--- src/rtl/uart_rx_fifo.sv ---
// 8N1 UART receiver with 16x oversampling, feeding a show-ahead byte FIFO.
// Sticky framing-error and overflow flags are cleared by clr_err_i; a coincident event wins.
module uart_rx_fifo #(
    parameter int unsigned ClockFrequency = 50_000_000,
    parameter int unsigned BaudRate       = 115_200,
    parameter int unsigned FifoDepth      = 8
) (
    input  logic                         clk_sys_i,
    input  logic                         rst_sys_ni,
    input  logic                         rx_i,
    output logic [7:0]                   rx_data_o,
    output logic                         rx_valid_o,
    input  logic                         rx_ready_i,
    output logic [$clog2(FifoDepth):0]   fifo_level_o,
    output logic                         frame_err_o,
    output logic                         overflow_o,
    input  logic                         clr_err_i
);

    localparam int unsigned ClksRaw     = (ClockFrequency + 8 * BaudRate) / (16 * BaudRate);
    localparam int unsigned ClksPerTick = (ClksRaw < 1) ? 1 : ClksRaw;
    localparam int unsigned TickW       = (ClksPerTick > 1) ? $clog2(ClksPerTick) : 1;
    localparam int unsigned PtrW        = $clog2(FifoDepth);
    localparam int unsigned LvlW        = PtrW + 1;
    localparam logic [TickW-1:0] TickMax = TickW'(ClksPerTick - 1);
    localparam logic [LvlW-1:0]  LvlFull = LvlW'(FifoDepth);

    typedef enum logic [2:0] {IDLE, START, DATA, STOP, BREAK} state_e;

    logic [1:0]       sync_q;
    logic             rxs;
    logic [TickW-1:0] tick_cnt_q;
    logic             tick;
    state_e           state_q;
    logic [3:0]       sub_cnt_q;
    logic [2:0]       bit_cnt_q;
    logic [7:0]       shift_q;
    logic             push_q;
    logic             frame_err_q;

    assign rxs  = sync_q[1];
    assign tick = (tick_cnt_q == TickMax);

    always_ff @(posedge clk_sys_i or negedge rst_sys_ni) begin
        if (!rst_sys_ni) begin
            sync_q <= 2'b11;
        end else begin
            sync_q <= {sync_q[0], rx_i};
        end
    end

    // Restarting on the falling edge aligns ticks to the start bit.
    always_ff @(posedge clk_sys_i or negedge rst_sys_ni) begin
        if (!rst_sys_ni) begin
            tick_cnt_q <= '0;
        end else if ((state_q == IDLE && !rxs) || tick) begin
            tick_cnt_q <= '0;
        end else begin
            tick_cnt_q <= tick_cnt_q + 1'b1;
        end
    end

    always_ff @(posedge clk_sys_i or negedge rst_sys_ni) begin
        if (!rst_sys_ni) begin
            state_q     <= IDLE;
            sub_cnt_q   <= '0;
            bit_cnt_q   <= '0;
            shift_q     <= '0;
            push_q      <= 1'b0;
            frame_err_q <= 1'b0;
        end else begin
            push_q <= 1'b0;
            if (clr_err_i) begin
                frame_err_q <= 1'b0;
            end
            case (state_q)
                IDLE: begin
                    if (!rxs) begin
                        state_q   <= START;
                        sub_cnt_q <= '0;
                    end
                end
                START: begin
                    if (tick) begin
                        if (sub_cnt_q == 4'd7) begin
                            sub_cnt_q <= '0;
                            if (rxs) begin
                                state_q <= IDLE;
                            end else begin
                                state_q   <= DATA;
                                bit_cnt_q <= '0;
                            end
                        end else begin
                            sub_cnt_q <= sub_cnt_q + 4'd1;
                        end
                    end
                end
                DATA: begin
                    if (tick) begin
                        sub_cnt_q <= sub_cnt_q + 4'd1;
                        if (sub_cnt_q == 4'd15) begin
                            shift_q   <= {rxs, shift_q[7:1]};
                            bit_cnt_q <= bit_cnt_q + 3'd1;
                            if (bit_cnt_q == 3'd7) begin
                                state_q <= STOP;
                            end
                        end
                    end
                end
                STOP: begin
                    if (tick) begin
                        sub_cnt_q <= sub_cnt_q + 4'd1;
                        if (sub_cnt_q == 4'd15) begin
                            if (rxs) begin
                                push_q  <= 1'b1;
                                state_q <= IDLE;
                            end else begin
                                frame_err_q <= 1'b1;
                                state_q     <= BREAK;
                            end
                        end
                    end
                end
                BREAK: begin
                    if (rxs) begin
                        state_q <= IDLE;
                    end
                end
                default: state_q <= IDLE;
            endcase
        end
    end

    logic [7:0]      mem [FifoDepth];
    logic [PtrW-1:0] wr_ptr_q, rd_ptr_q, rd_ptr_nxt;
    logic [LvlW-1:0] level_q, level_nxt;
    logic            valid_q;
    logic [7:0]      data_q, data_nxt;
    logic            overflow_q;
    logic            pop, push_ok;

    assign pop     = valid_q & rx_ready_i;
    assign push_ok = push_q & ((level_q != LvlFull) | pop);

    // Head register is computed from post-update pointers; bypass the write when the new head is the slot being written.
    always_comb begin
        rd_ptr_nxt = pop ? rd_ptr_q + 1'b1 : rd_ptr_q;
        level_nxt  = level_q;
        if (push_ok && !pop) begin
            level_nxt = level_q + 1'b1;
        end else if (!push_ok && pop) begin
            level_nxt = level_q - 1'b1;
        end
        data_nxt = data_q;
        if (level_nxt != '0) begin
            if (push_ok && (wr_ptr_q == rd_ptr_nxt)) begin
                data_nxt = shift_q;
            end else begin
                data_nxt = mem[rd_ptr_nxt];
            end
        end
    end

    always_ff @(posedge clk_sys_i) begin
        if (push_ok) begin
            mem[wr_ptr_q] <= shift_q;
        end
    end

    always_ff @(posedge clk_sys_i or negedge rst_sys_ni) begin
        if (!rst_sys_ni) begin
            wr_ptr_q   <= '0;
            rd_ptr_q   <= '0;
            level_q    <= '0;
            valid_q    <= 1'b0;
            data_q     <= '0;
            overflow_q <= 1'b0;
        end else begin
            if (push_ok) begin
                wr_ptr_q <= wr_ptr_q + 1'b1;
            end
            rd_ptr_q <= rd_ptr_nxt;
            level_q  <= level_nxt;
            valid_q  <= (level_nxt != '0);
            data_q   <= data_nxt;
            if (clr_err_i) begin
                overflow_q <= 1'b0;
            end
            if (push_q && !push_ok) begin
                overflow_q <= 1'b1;
            end
        end
    end

    assign rx_data_o    = data_q;
    assign rx_valid_o   = valid_q;
    assign fifo_level_o = level_q;
    assign frame_err_o  = frame_err_q;
    assign overflow_o   = overflow_q;

endmodule
--- config.mk ---
export PLATFORM = ihp-sg13g2
export DESIGN_NAME = uart_rx_fifo
export DESIGN_NICKNAME = d
export VERILOG_FILES = /design/src/rtl/uart_rx_fifo.sv
export SDC_FILE = /design/constraint.sdc
export NUM_CORES = 1
export LEC_CHECK = 0
export BUFFER_PORTS_ARGS = -buffer_cell sg13g2_buf_2
export CAP_MARGIN = 20
export CELL_PAD_IN_SITES_DETAIL_PLACEMENT = 0
export CELL_PAD_IN_SITES_GLOBAL_PLACEMENT = 2
export CORE_MARGIN = 22
export CORE_UTILIZATION = 44
export CTS_CLUSTER_SIZE = 6
export DETAILED_ROUTE_END_ITERATION = 10
export PLACE_DENSITY_LB_ADDON = 0.25
export SYNTH_ARGS = -nofsm -noshare
export SYNTH_HDL_FRONTEND = slang
export SYNTH_SLANG_ARGS = --single-unit
--- constraint.sdc ---
create_clock -name clk_sys_i -period 1.55 [get_ports clk_sys_i]
set_input_delay 0.31 -clock clk_sys_i [delete_from_list [all_inputs] [get_ports clk_sys_i]]
set_output_delay 0.31 -clock clk_sys_i [all_outputs]
set_load 0.05 [all_outputs]
Yosys cells after proc, flatten, opt, wreduce, memory -nomap -nowiden. Memory sizes are Yosys's and may differ from the RTL's. A register that Yosys moved wholly into a read port is not among the register bits. Index checks and enable logic that the tools add are counted.

Memory bits (writable): 64. Output and inout port bits: 15. Flip-flop bits (word level): 39. Word-level logic and storage cells: 103. Bits of input ports: 5. Memories: 1.

Bitwise operators: 3. Reduce and logical (&&, ||, !) cells: 19. Muxes and demuxes: 40. Add/sub/neg operators: 7. Equal/unequal tests: 20.

Memories: mem (depth 8, bits a word 8, rd ports 1, clocked after Yosys merged registers in 1, write ports 1, RTL line 134) `logic [7:0] mem [FifoDepth];`.

Operators by type and width (number): $mux W3 (16); $mux W4 (6); $ne A2 B2 Y1 const B (10); $pmux W3 S5 (1); $mux W1 (13); $pmux W4 S3 (1); $add A3 B1 Y3 const B (3); $reduce_and A9 Y1 (1); $add A4 B1 Y4 const B (2); $eq A3 B2 Y1 const B (2); $eq A3 B3 Y1 const B (2); $pmux W3 S2 (1); $reduce_and A6 Y1 (1); $add A5 B1 Y5 const B (1); $eq A5 B5 Y1 const B (1); $mux W5 (1); $eq A4 B3 Y1 const B (1); $eq A4 B4 Y1 const B (1); $logic_and A1 B1 Y1 (4); $logic_not A1 Y1 (4); $ne A4 B4 Y1 const B (1); $reduce_and A4 Y1 (1); $reduce_bool A2 Y1 (2); $reduce_bool A4 Y1 (1); other kinds (11) (12).

Longest topological paths before layout. Gate-level depths: netlist of the first run.

Depth in word-level cells: 8. Gate-level depth with buffers: 10. Mapped depth without buffers: 7.

Worst setup path before layout of the first run. OpenSTA, ideal clock, no wires.

Kind: register to register. From: register valid_q (netlist: rx_valid_o). To: register data_q[3] (netlist: rx_data_o[3]), read port of mem. Cell stages (with the launch flop): 10. Slack: 82 ps. Arrival: 1340 ps. Clock period less this slack: 1468 ps. Library setup time: 128 ps. Buffers on the path: 3. Required time: 1422 ps. Cells stage by stage: dfrbpq_1 -> buf_8 -> and2_1 -> buf_4 -> xnor2_1 -> buf_2 -> mux4_1 -> o21ai_1 -> or3_1 -> a22oi_1.

Word-level cells in the longest chain between the ends: 8. Elaborated cells between the ends (all ways): 11. Classes of those cells: mux: 3; bitwise: 3; reduce/logical: 5.

Ends and longest elaborated chain: start, declared (RTL line 137) `logic valid_q;`; start signal, assigned (RTL line 184) `valid_q <= (level_nxt != '0);`; $and A1 B1 Y1 * (RTL line 142) `assign pop = valid_q & rx_ready_i;`; $or A1 B1 Y1 (RTL line 143) `assign push_ok = push_q & ((level_q != LvlFull) | pop);`; $and A1 B1 Y1 (RTL line 143); $logic_not A1 Y1 (RTL line 151) `end else if (!push_ok && pop) begin`; $logic_and A1 B1 Y1 (RTL line 151); $mux W4 (RTL line 151); $mux W4 (RTL line 149) `if (push_ok && !pop) begin`; $reduce_bool A4 Y1 (RTL line 155) `if (level_nxt != '0) begin`; end, declared (RTL line 138) `logic [7:0] data_q, data_nxt;`.

Mark *: on every way between the ends. The rest lies on a longest branch, timed or not. A chain may end at the register's enable or synchronous reset.

Worst setup path in the final report of the first run.
From: register rd_ptr_q[0]. To: register data_q[2] (netlist: rx_data_o[2]), read port of mem.

Word-level cells in the longest chain between the ends: 2.

Ends and longest elaborated chain: start, declared (RTL line 135) `logic [PtrW-1:0] wr_ptr_q, rd_ptr_q, rd_ptr_nxt;`; start signal, assigned (RTL line 182) `rd_ptr_q <= rd_ptr_nxt;`; $add A3 B1 Y3 (RTL line 147) `rd_ptr_nxt = pop ? rd_ptr_q + 1'b1 : rd_ptr_q;`; $mux W3 * (RTL line 147).

Marks and branches as above.

==> flow_summary.toml, run 1 <==
[outcome]
status = "finished with violations"
failed_checks = "max-fanout violations"

[sta]
relSlewSlack_pct = 83.6
finalSetupTns_ns = 0
drv_fanout = 1
rsz0062_at_grt = "false"
period_minus_slack_ns = 1.42
fin_skew_ns = 0.00501
setup-violations-final = 0
hold_viol = 0
period_share_pct = 91.8
worst_slew_pin_slew_ns = 0.411
drv_slew = 0
timing.fmax_mhz = 702

[route]
wl_metal4_um = 287
wl_per_cell_um = 27.5
ant_nets = 0
drt_iter0_drc = 229
vias = 4181
wl_metal2_um = 9450
drc = 0
via_per_inst = 6.24
dr.pass1.iters = 4
routed-wl-metal3_um = 8660
wl_um = 18400

[clocking]
cts_hold_buf = 0
cts_setup_buffers = 0
clk_path_buf_depth = 2
root_buffer = "buf_8"
cts_buffers = 17
cts_htree_levels = 4
clk_pin_slew_worst_paths_ns = 0.03
cts_sinks = 111
cts_resized = 0
worstSkewPairLatency_ns = 0.30
tritoncts = "built"

[setup_path]
path_max_fanout = 8
crit_required_ns = 1.72
end_kind = "flop"
path_class = "reg2reg"
crit_arrival_ns = 1.60
critPathLaunchType = "flop"

[synthesis]
seq_area_frac_synth_pct = 51.0
yosysTopAreaCell = "dfrbpq_1"
synth_cell_type_count = 35
ys.warnings.count = 1
synth_compound_area_share_pct = 9.50
avgSynthCellArea_um2 = 19.2
ys_ff_latch = 111
synth.area.top_cells = "dfrbpq_1 (51%), mux2_1 (17%), nand2_1 (3.0%), a221oi_1 (2.9%), o21ai_1 (2.6%)"
netlist_instances = 556
synthSimpleGateAreaFrac_pct = 12.9
synth-xor-area-share_pct = 2.04
synth_comb_area_leader = "multiplexers"
synthFlopType = "dfrbpq_1"
synthMuxAreaShare_pct = 17.9
yosysTopAreaCellShare_pct = 51.0
synth_area_um2 = 10700

[pwr]
p_leak_uw = 0.822
p_total_uw = 9000
irDropWorstVdd_v = 0.00935
power_density_nw_per_um2 = 745

[global_route]
grt_pass1_vias = 4438
grt_overflow = 0
grt_start_max_net_pins = 17
antenna_found_initial = 0
grt_use_total_pct = 6.46
grt_pass1_wl_um = 29000

[die]
initial_core_util_pct = 44.3
core_um2 = 24100
die_h_um = 200
rows = 41
dieArea_um2 = 39900
nWellTaps = 0
io_pins = 20
fp.dieW_um = 200

[finish]
stdcell_area_um2 = 12100
antennaDiodeCount = 0
area_growth_pct = 13.3
finalNetCount = 676
fin_util_pct = 50.2
multi_input_area_um2 = 4520
layoutNonFillerInstCount = 670
regArea_um2 = 5440
drive_gt1_share_pct = 10.1
nFillCells = 1344

[placement]
numPortBuffers = 19
place_congestion = 0.473
dp.cells = 652
dpl-instance-area_um2 = 11300
place_hpwl_um = 14000

[hold_path]
hold_class = "in2reg"

[run]
max_cap_violations = 0
synthesized netlist by cell type, types with 2 or more instances:
master / instances
xnor2_1: 12
buf_8: 5
nor3_1: 12
buf_2: 19
nand3b_1: 4
mux2_2: 2
nor2b_1: 9
mux2_1: 101
xor2_1: 3
nand3_1: 17
nand2b_1: 9
and2_1: 10
inv_1: 17
nand4_1: 8
buf_1: 23
a21o_1: 6
dfrbpq_1: 111
a21oi_1: 13
or2_1: 10
buf_4: 7
nor4_2: 2
a22oi_1: 21
o21ai_1: 30
nand2_1: 44
a221oi_1: 21
nor2_1: 31
cells by family after synthesis:
kind of cell / count (synthesis)
buf+inv: 73
compound gates: 92
flops: 111
simple gates: 160
mux: 104
xor+xnor: 15
other cells: 1
stage by stage:
step	hold WS [ns]	worst slack (ns)
floorplan	0.184	0.0818
global placement	0.185	0.0504
detailed placement	0.187	0.0195
CTS	0.103	0.133
global route	0.0949	0.0341
finish	0.118	0.126
placed cells by master (no fill, tap or decap), types with 6 or more instances in the layout:
master	n
nor2b_1	9
nand2b_1	9
mux2_1	101
inv_1	18
tiehi	64
nand2_1	44
a22oi_1	21
a21oi_1	13
a21o_1	6
buf_1	45
nor2_1	31
dfrbpq_1	111
nor3_1	12
nand4_1	8
o21ai_1	30
nand3_1	17
buf_2	34
buf_8	6
xnor2_1	12
a221oi_1	21
or2_1	10
and2_1	10
buf_16	16
area by class of cell:
type | count | share of cell area (%)
Clock buffer | 17 | 6.20
Clock inverter | 1 | 0.0450
Inverter | 18 | 0.825
Multi-Input combinational cell | 371 | 37.4
Sequential cell | 111 | 45.0
Tie cell | 64 | 3.84
Timing Repair Buffer | 88 | 6.71
per-layer routing:
| layer | GRT usage (%) | vias up | share of wire (%) |
|---|---|---|---|
| Metal4 | 0 | 0 | 1.6 |
| Metal3 | 11.1 | 70 | 47 |
| Metal1 | - | 2209 | - |
| Metal5 | 0 | - | 0 |
| Metal2 | 15.2 | 1902 | 51 |
critical path, stage by stage (launching register included):
cell and delay (ns):
dfrbpq_1 0.31, nand3_1 0.20, mux2_1 0.20, nand3_1 0.09
nor3_1 0.17, or2_1 0.22, o21ai_1 0.11
registers in the layout, indices dropped and copies added (netlist names), 4 cells and up:
register	flops
sub_cnt_q	4
mem	64
fifo_level_o	4
rx_data_o	8
shift_q	8
tick_cnt_q	5
where the power goes:
group	internal [µW]	switching, µW	total [µW]
sequential	4270	195	4470
clock	1550	813	2360
combinational	936	1240	2170
final timing paths:
check                      slack, ns   startpoint  depth (start not counted)            to
setup / recovery                0.13  rd_ptr_q[0]                          6  rx_data_o[2]
hold / removal                  0.12         rx_i                          2     sync_q[0]
setup reg to reg                0.13  rd_ptr_q[0]                          6  rx_data_o[2]
hold reg to reg                 0.19    sync_q[0]                          0     sync_q[1]
max in group asynchronous       0.84   rst_sys_ni                          3  rx_data_o[4]
min in group asynchronous       0.23   rst_sys_ni                          1    state_q[2]
Power figures use the tool's default switching activity.
==> inputs of run 2 (changes only) <==
Settings changed: CORE_UTILIZATION 44 to 40.
Clock period 1.55 ns to 1.19 ns, I/O delays scaled along.
==> run 2 against run 1 <==
  * The flow finishes with violations (max-fanout violations, negative setup slack)
  * Sequential share of layout area is 3.5 points lower
  * Clock skew is 0.0015 ns lower
  * Sequential power grew 30%
  * Maximum frequency increased by 13%
  * Non-clock buffer count rose by 66
  * Worst setup slack worse by 0.20 ns
  * Power rose by 40%
  * First-iteration DRC count down 30%
  * Routed wire length is 6.8% higher
  * Cell area grew 8.9%
  * Largest cell class unchanged
==> flow_summary.toml, run 2 (synthesis results as in run 1) <==
[clocking]
clk_path_buf_depth = 2
tritoncts = "built"
cts_hold_buf = 0
worstSkewPairLatency_ns = 0.30
cts_sinks = 111
cts_htree_levels = 4
clk_pin_slew_worst_paths_ns = 0.03
cts_buffers = 17
root_buffer = "buf_8"

[placement]
place_hpwl_um = 14600
place_congestion = 0.463
numPortBuffers = 19

[outcome]
failed_checks = "max-fanout violations, negative setup slack"
status = "finished with violations"

[route]
wl_per_cell_um = 26.2
wl_um = 19700
drt_iter0_drc = 161
via_per_inst = 5.89
vias = 4415
dr.pass1.iters = 4
drc = 0
ant_nets = 0

[setup_path]
end_kind = "flop"
worst_path_largest_cell_delay_ns = 0.22
crit_required_ns = 1.36
path_delay_family = "simple AND/OR/NAND/NOR gates"
startpoint = "rd_ptr_q[0]"
critPathLaunchType = "flop"
path_buf_inv = 2
path_class = "reg2reg"
slowest_stage = "dfrbpq_2"
crit_arrival_ns = 1.44
worstPathCellList = "buf_8 -> nor2b_1 -> o21ai_1 -> nand4_1 -> nor4_2 -> buf_8 -> a22oi_1 -> o21ai_1"
r2r_start = "rd_ptr_q[0]"
path_max_fanout = 7

[die]
die_h_um = 207
nWellTaps = 0
initial_core_util_pct = 40.2
io_pins = 20
fp.dieW_um = 207
dieArea_um2 = 43000
rows = 43
core_um2 = 26500

[finish]
drive_gt1_share_pct = 16.0
layout_commonest_cell = "buf_1"
fin_util_pct = 49.6
largest-register = "mem"
mostFrequentLayoutCells = "buf_1 (107), dfrbpq_1 (101), mux2_1 (100)"
finalNetCount = 742
largest_reg_flops = 64
nFillCells = 1507
area_growth_pct = 23.4
antennaDiodeCount = 0

[hold_path]
hold_class = "in2reg"
hold_path.startpoint = "rx_i"

[sta]
period_share_pct = 106
drv_fanout = 1
timing.final.ws_setup_ns = -0.0751
period_minus_slack_ns = 1.27
relSlewSlack_pct = 89.9
drv_slew = 0
fin_skew_ns = 0.00347
timing.fmax_mhz = 790
hold_viol = 0
timing.hold.ws_ns = 0.0429
rsz0062_at_grt = "true"
setup-violations-final = 24
worst_slew_pin_slew_ns = 0.254

[pwr]
power_density_nw_per_um2 = 956
irDropWorstVdd_v = 0.0179
p_leak_uw = 0.919

[global_route]
grt_pass1_vias = 4637
grt_start_max_net_pins = 17
antenna_found_initial = 0
grt_pass1_wl_um = 30700
grt_use_total_pct = 6.36
grt_overflow = 0

[run]
max_cap_violations = 0
## run 2: cell types whose count changed in the layout (fill, tap and decap cells not counted), sizes merged
cell  change
buf      +80
## run 2: per-stage QoR
stage / std cells / worst slack (ns) / setup TNS, ns / total power [µW] / cell area (µm²)
4_1_cts: 741 / -0.0581 / -0.946 / 12600 / 13000
5_1_grt: 750 / -0.176 / -6.28 / 13100 / 13200
6_report: 750 / -0.0751 / -0.747 / 12600 / 13200
3_3_place_gp: 684 / -0.214 / -9.00 / 9010 / 11800
2_1_floorplan: 619 / -0.138 / -3.16 / 7970 / 11200
3_5_place_dp: 684 / -0.221 / -9.27 / 9060 / 11800
## run 2: area by class of cell
type / count / area [µm²] / area share, %
multi-input cells: 371 / 4620 / 35.1
repair buffers: 154 / 1660 / 12.6
inverters: 18 / 103 / 0.785
clock inverters: 1 / 5.44 / 0.0413
tie cells: 64 / 464 / 3.53
clock buffers: 31 / 851 / 6.46
flip-flops and latches: 111 / 5460 / 41.4
## run 2: power breakdown
group	switching [µW]	internal, µW	total [µW]
Sequential	215	5600	5810
Clock	1100	2150	3250
Combinational	1850	1670	3520
## run 2: per-layer routing
metal	track usage (%)	wire, µm	vias to the layer above
Metal3	10.4	8720	89
Metal5	0	0	-
Metal4	0	393	0
Metal2	15.6	10500	1975
Metal1	-	-	2351
## run 2: path summary, 6_finish.rpt
path,endpoint,slack (ns),depth (start not counted)
worst max-delay path,rx_data_o[5],-0.08,8
worst min-delay path,sync_q[0],0.04,2
worst max register to register,rx_data_o[5],-0.08,8
worst min register to register,sync_q[1],0.19,0
max in group asynchronous,state_q[0],0.69,3
min in group asynchronous,tick_cnt_q[0],0.16,1
## run 2: what timing repair did
item	CTS	global route
endpoints found under the setup margin	48	89
gates resized for setup	28	19
setup buffers	25	14
pin swaps	17	22
==> inputs of run 3 (changes only) <==
Settings changed: CORE_UTILIZATION 40 to 34.
Clock period 1.19 ns to 1.51 ns, I/O delays scaled along.
==> run 3 against run 2 <==
  * The run ends with max-fanout violations unresolved
  * Critical path depth stayed put
  * Count of clock-buffer cells in the layout is 14 lower
  * Maximum frequency down 8.7%
  * Hold slack improved by 0.063 ns
  * Final cell count is 10% lower
  * Flip-flop and latch count stayed put
  * Via count fell by 5.8%
  * Non-clock buffer count is 61 lower
  * Routed wire length decreased by 1.9%
  * Utilization shrank 10 points
  * Sequential power is 21% lower
  * Critical path type unchanged
  * Critical endpoint unchanged
==> flow_summary.toml, run 3 (synthesis results as in run 1) <==
[outcome]
status = "finished with violations"
failed_checks = "max-fanout violations"

[route]
routed-wl-metal3_um = 9170
top_layer = "Metal4"
wl_um = 19300
ant_nets = 0
wl_metal4_um = 331
wl_metal2_um = 9790
drt_iter0_drc = 153
wl_per_cell_um = 28.6
vias = 4157
drc = 0
dr.pass1.iters = 4
via_per_inst = 6.16

[pwr]
comb_power_share_pct = 24.9
switching_share_pct = 25.2
power.internal_uw = 6960
pwr-share-seq_pct = 49.1
p_leak_uw = 1.22
power_density_nw_per_um2 = 763
irDropWorstVdd_v = 0.0133
switching_power_uw = 2340
clkPwrFrac_pct = 26.0

[global_route]
grt_start_max_net_pins = 17
antenna_found_initial = 0
grt_pass1_wl_um = 30800
grt_use_total_pct = 5.60
grt_pass1_vias = 4615
grt_overflow = 0

[clocking]
root_buffer = "buf_8"
cts_hold_buf = 0
clk_path_buf_depth = 2
clk_pin_slew_worst_paths_ns = 0.03
worstSkewPairLatency_ns = 0.30
cts_buffers = 17
cts_htree_levels = 4
tritoncts = "built"
cts_sinks = 111

[die]
rows = 46
io_pins = 20
core_um2 = 30700
dieArea_um2 = 48900
die_h_um = 221
initial_core_util_pct = 34.7
nWellTaps = 0
fp.dieW_um = 221

[sta]
period_share_pct = 91.8
relSlewSlack_pct = 88.8
worst_slew_pin_slew_ns = 0.281
hold_viol = 0
setup-violations-final = 0
timing.final.ws_setup_ns = 0.124
drv_slew = 0
period_minus_slack_ns = 1.39
drv_fanout = 1
fin_skew_ns = 0.00397
timing.fmax_mhz = 722
rsz0062_at_grt = "false"

[finish]
largest-register = "mem"
area_growth_pct = 14.2
layout_commonest_cell = "dfrbpq_1"
finalNetCount = 681
layoutNonFillerInstCount = 675
mostFrequentLayoutCells = "dfrbpq_1 (111), mux2_1 (101), tiehi (64)"
nFillCells = 1870
antennaDiodeCount = 0
largest_reg_flops = 64
drive_gt1_share_pct = 11.1

[placement]
dp.cells = 654
place_congestion = 0.471
pre_cts_slack_ns = -0.00187
place_hpwl_um = 14700
numPortBuffers = 19

[hold_path]
holdPathStages = 2
hold_class = "in2reg"

[setup_path]
critPathLaunchType = "flop"
path_class = "reg2reg"
reg2regPathDepth = 8
crit_arrival_ns = 1.55
crit_required_ns = 1.68
end_kind = "flop"
path_max_fanout = 8

[run]
max_cap_violations = 0
-- run 3: critical path: stages (launching register included) --
cell and delay (ns):
dfrbpq_1 0.25, and2_1 0.14, buf_2 0.15, nand3_1 0.10, a21oi_1 0.14, or2_1 0.15, buf_2 0.17, a22oi_1 0.10
o21ai_1 0.06
-- run 3: through the flow --
step                      hold WS [ns]  utilization [%]  instance area [µm²]   TNS, ns  total power (µW)
final                            0.106             39.7                12200         0              9300
after global routing            0.0824             39.7                12200         0              9730
after CTS                       0.0828             39.5                12100         0              9360
after detailed placement         0.186             37.1                11400  -0.00187              6910
after global placement           0.186             37.1                11400         0              6900
after floorplan                  0.184                -                11100         0              6250
-- run 3: layout make-up --
cell class	count	area (µm²)	area share (%)
flip-flops and latches	111	5440	44.6
multi-input cells	371	4540	37.2
repair buffers	93	894	7.34
clock buffers	17	749	6.15
tie cells	64	464	3.81
inverters	18	99.8	0.819
clock inverters	1	5.44	0.0447
-- run 3: final timing paths --
check / from / to / slack, ns
max in group asynchronous: rst_sys_ni / rd_ptr_q[1] / 0.89
min reg2reg: sync_q[0] / sync_q[1] / 0.19
min in group asynchronous: rst_sys_ni / sub_cnt_q[1] / 0.36
min: rx_i / sync_q[0] / 0.11
max: rx_valid_o / rx_data_o[5] / 0.12
max reg2reg: rx_valid_o / rx_data_o[5] / 0.12
-- run 3: power groups by stage --
stage | sequential [µW] | combinational [µW] | clock, µW
finish | 4570 | 2310 | 2420
global route | 4610 | 2540 | 2580
CTS | 4570 | 2310 | 2470
detailed placement | 4610 | 2300 | 0
global placement | 4610 | 2290 | 0
floorplan | 4750 | 1500 | 0
-- run 3: per-layer routing --
layer | up-vias | global-route usage (%)
Metal4 | 0 | 0
Metal1 | 2208 | -
Metal2 | 1895 | 13.4
Metal3 | 54 | 9.39
Metal5 | - | 0
-- run 3: repair_timing --
item / in CTS / in global routing
setup buffers: 0 / 3
gates resized for setup: 0 / 5
endpoints found under the setup margin: 0 / 31
hold endpoints to repair: 0 / 0
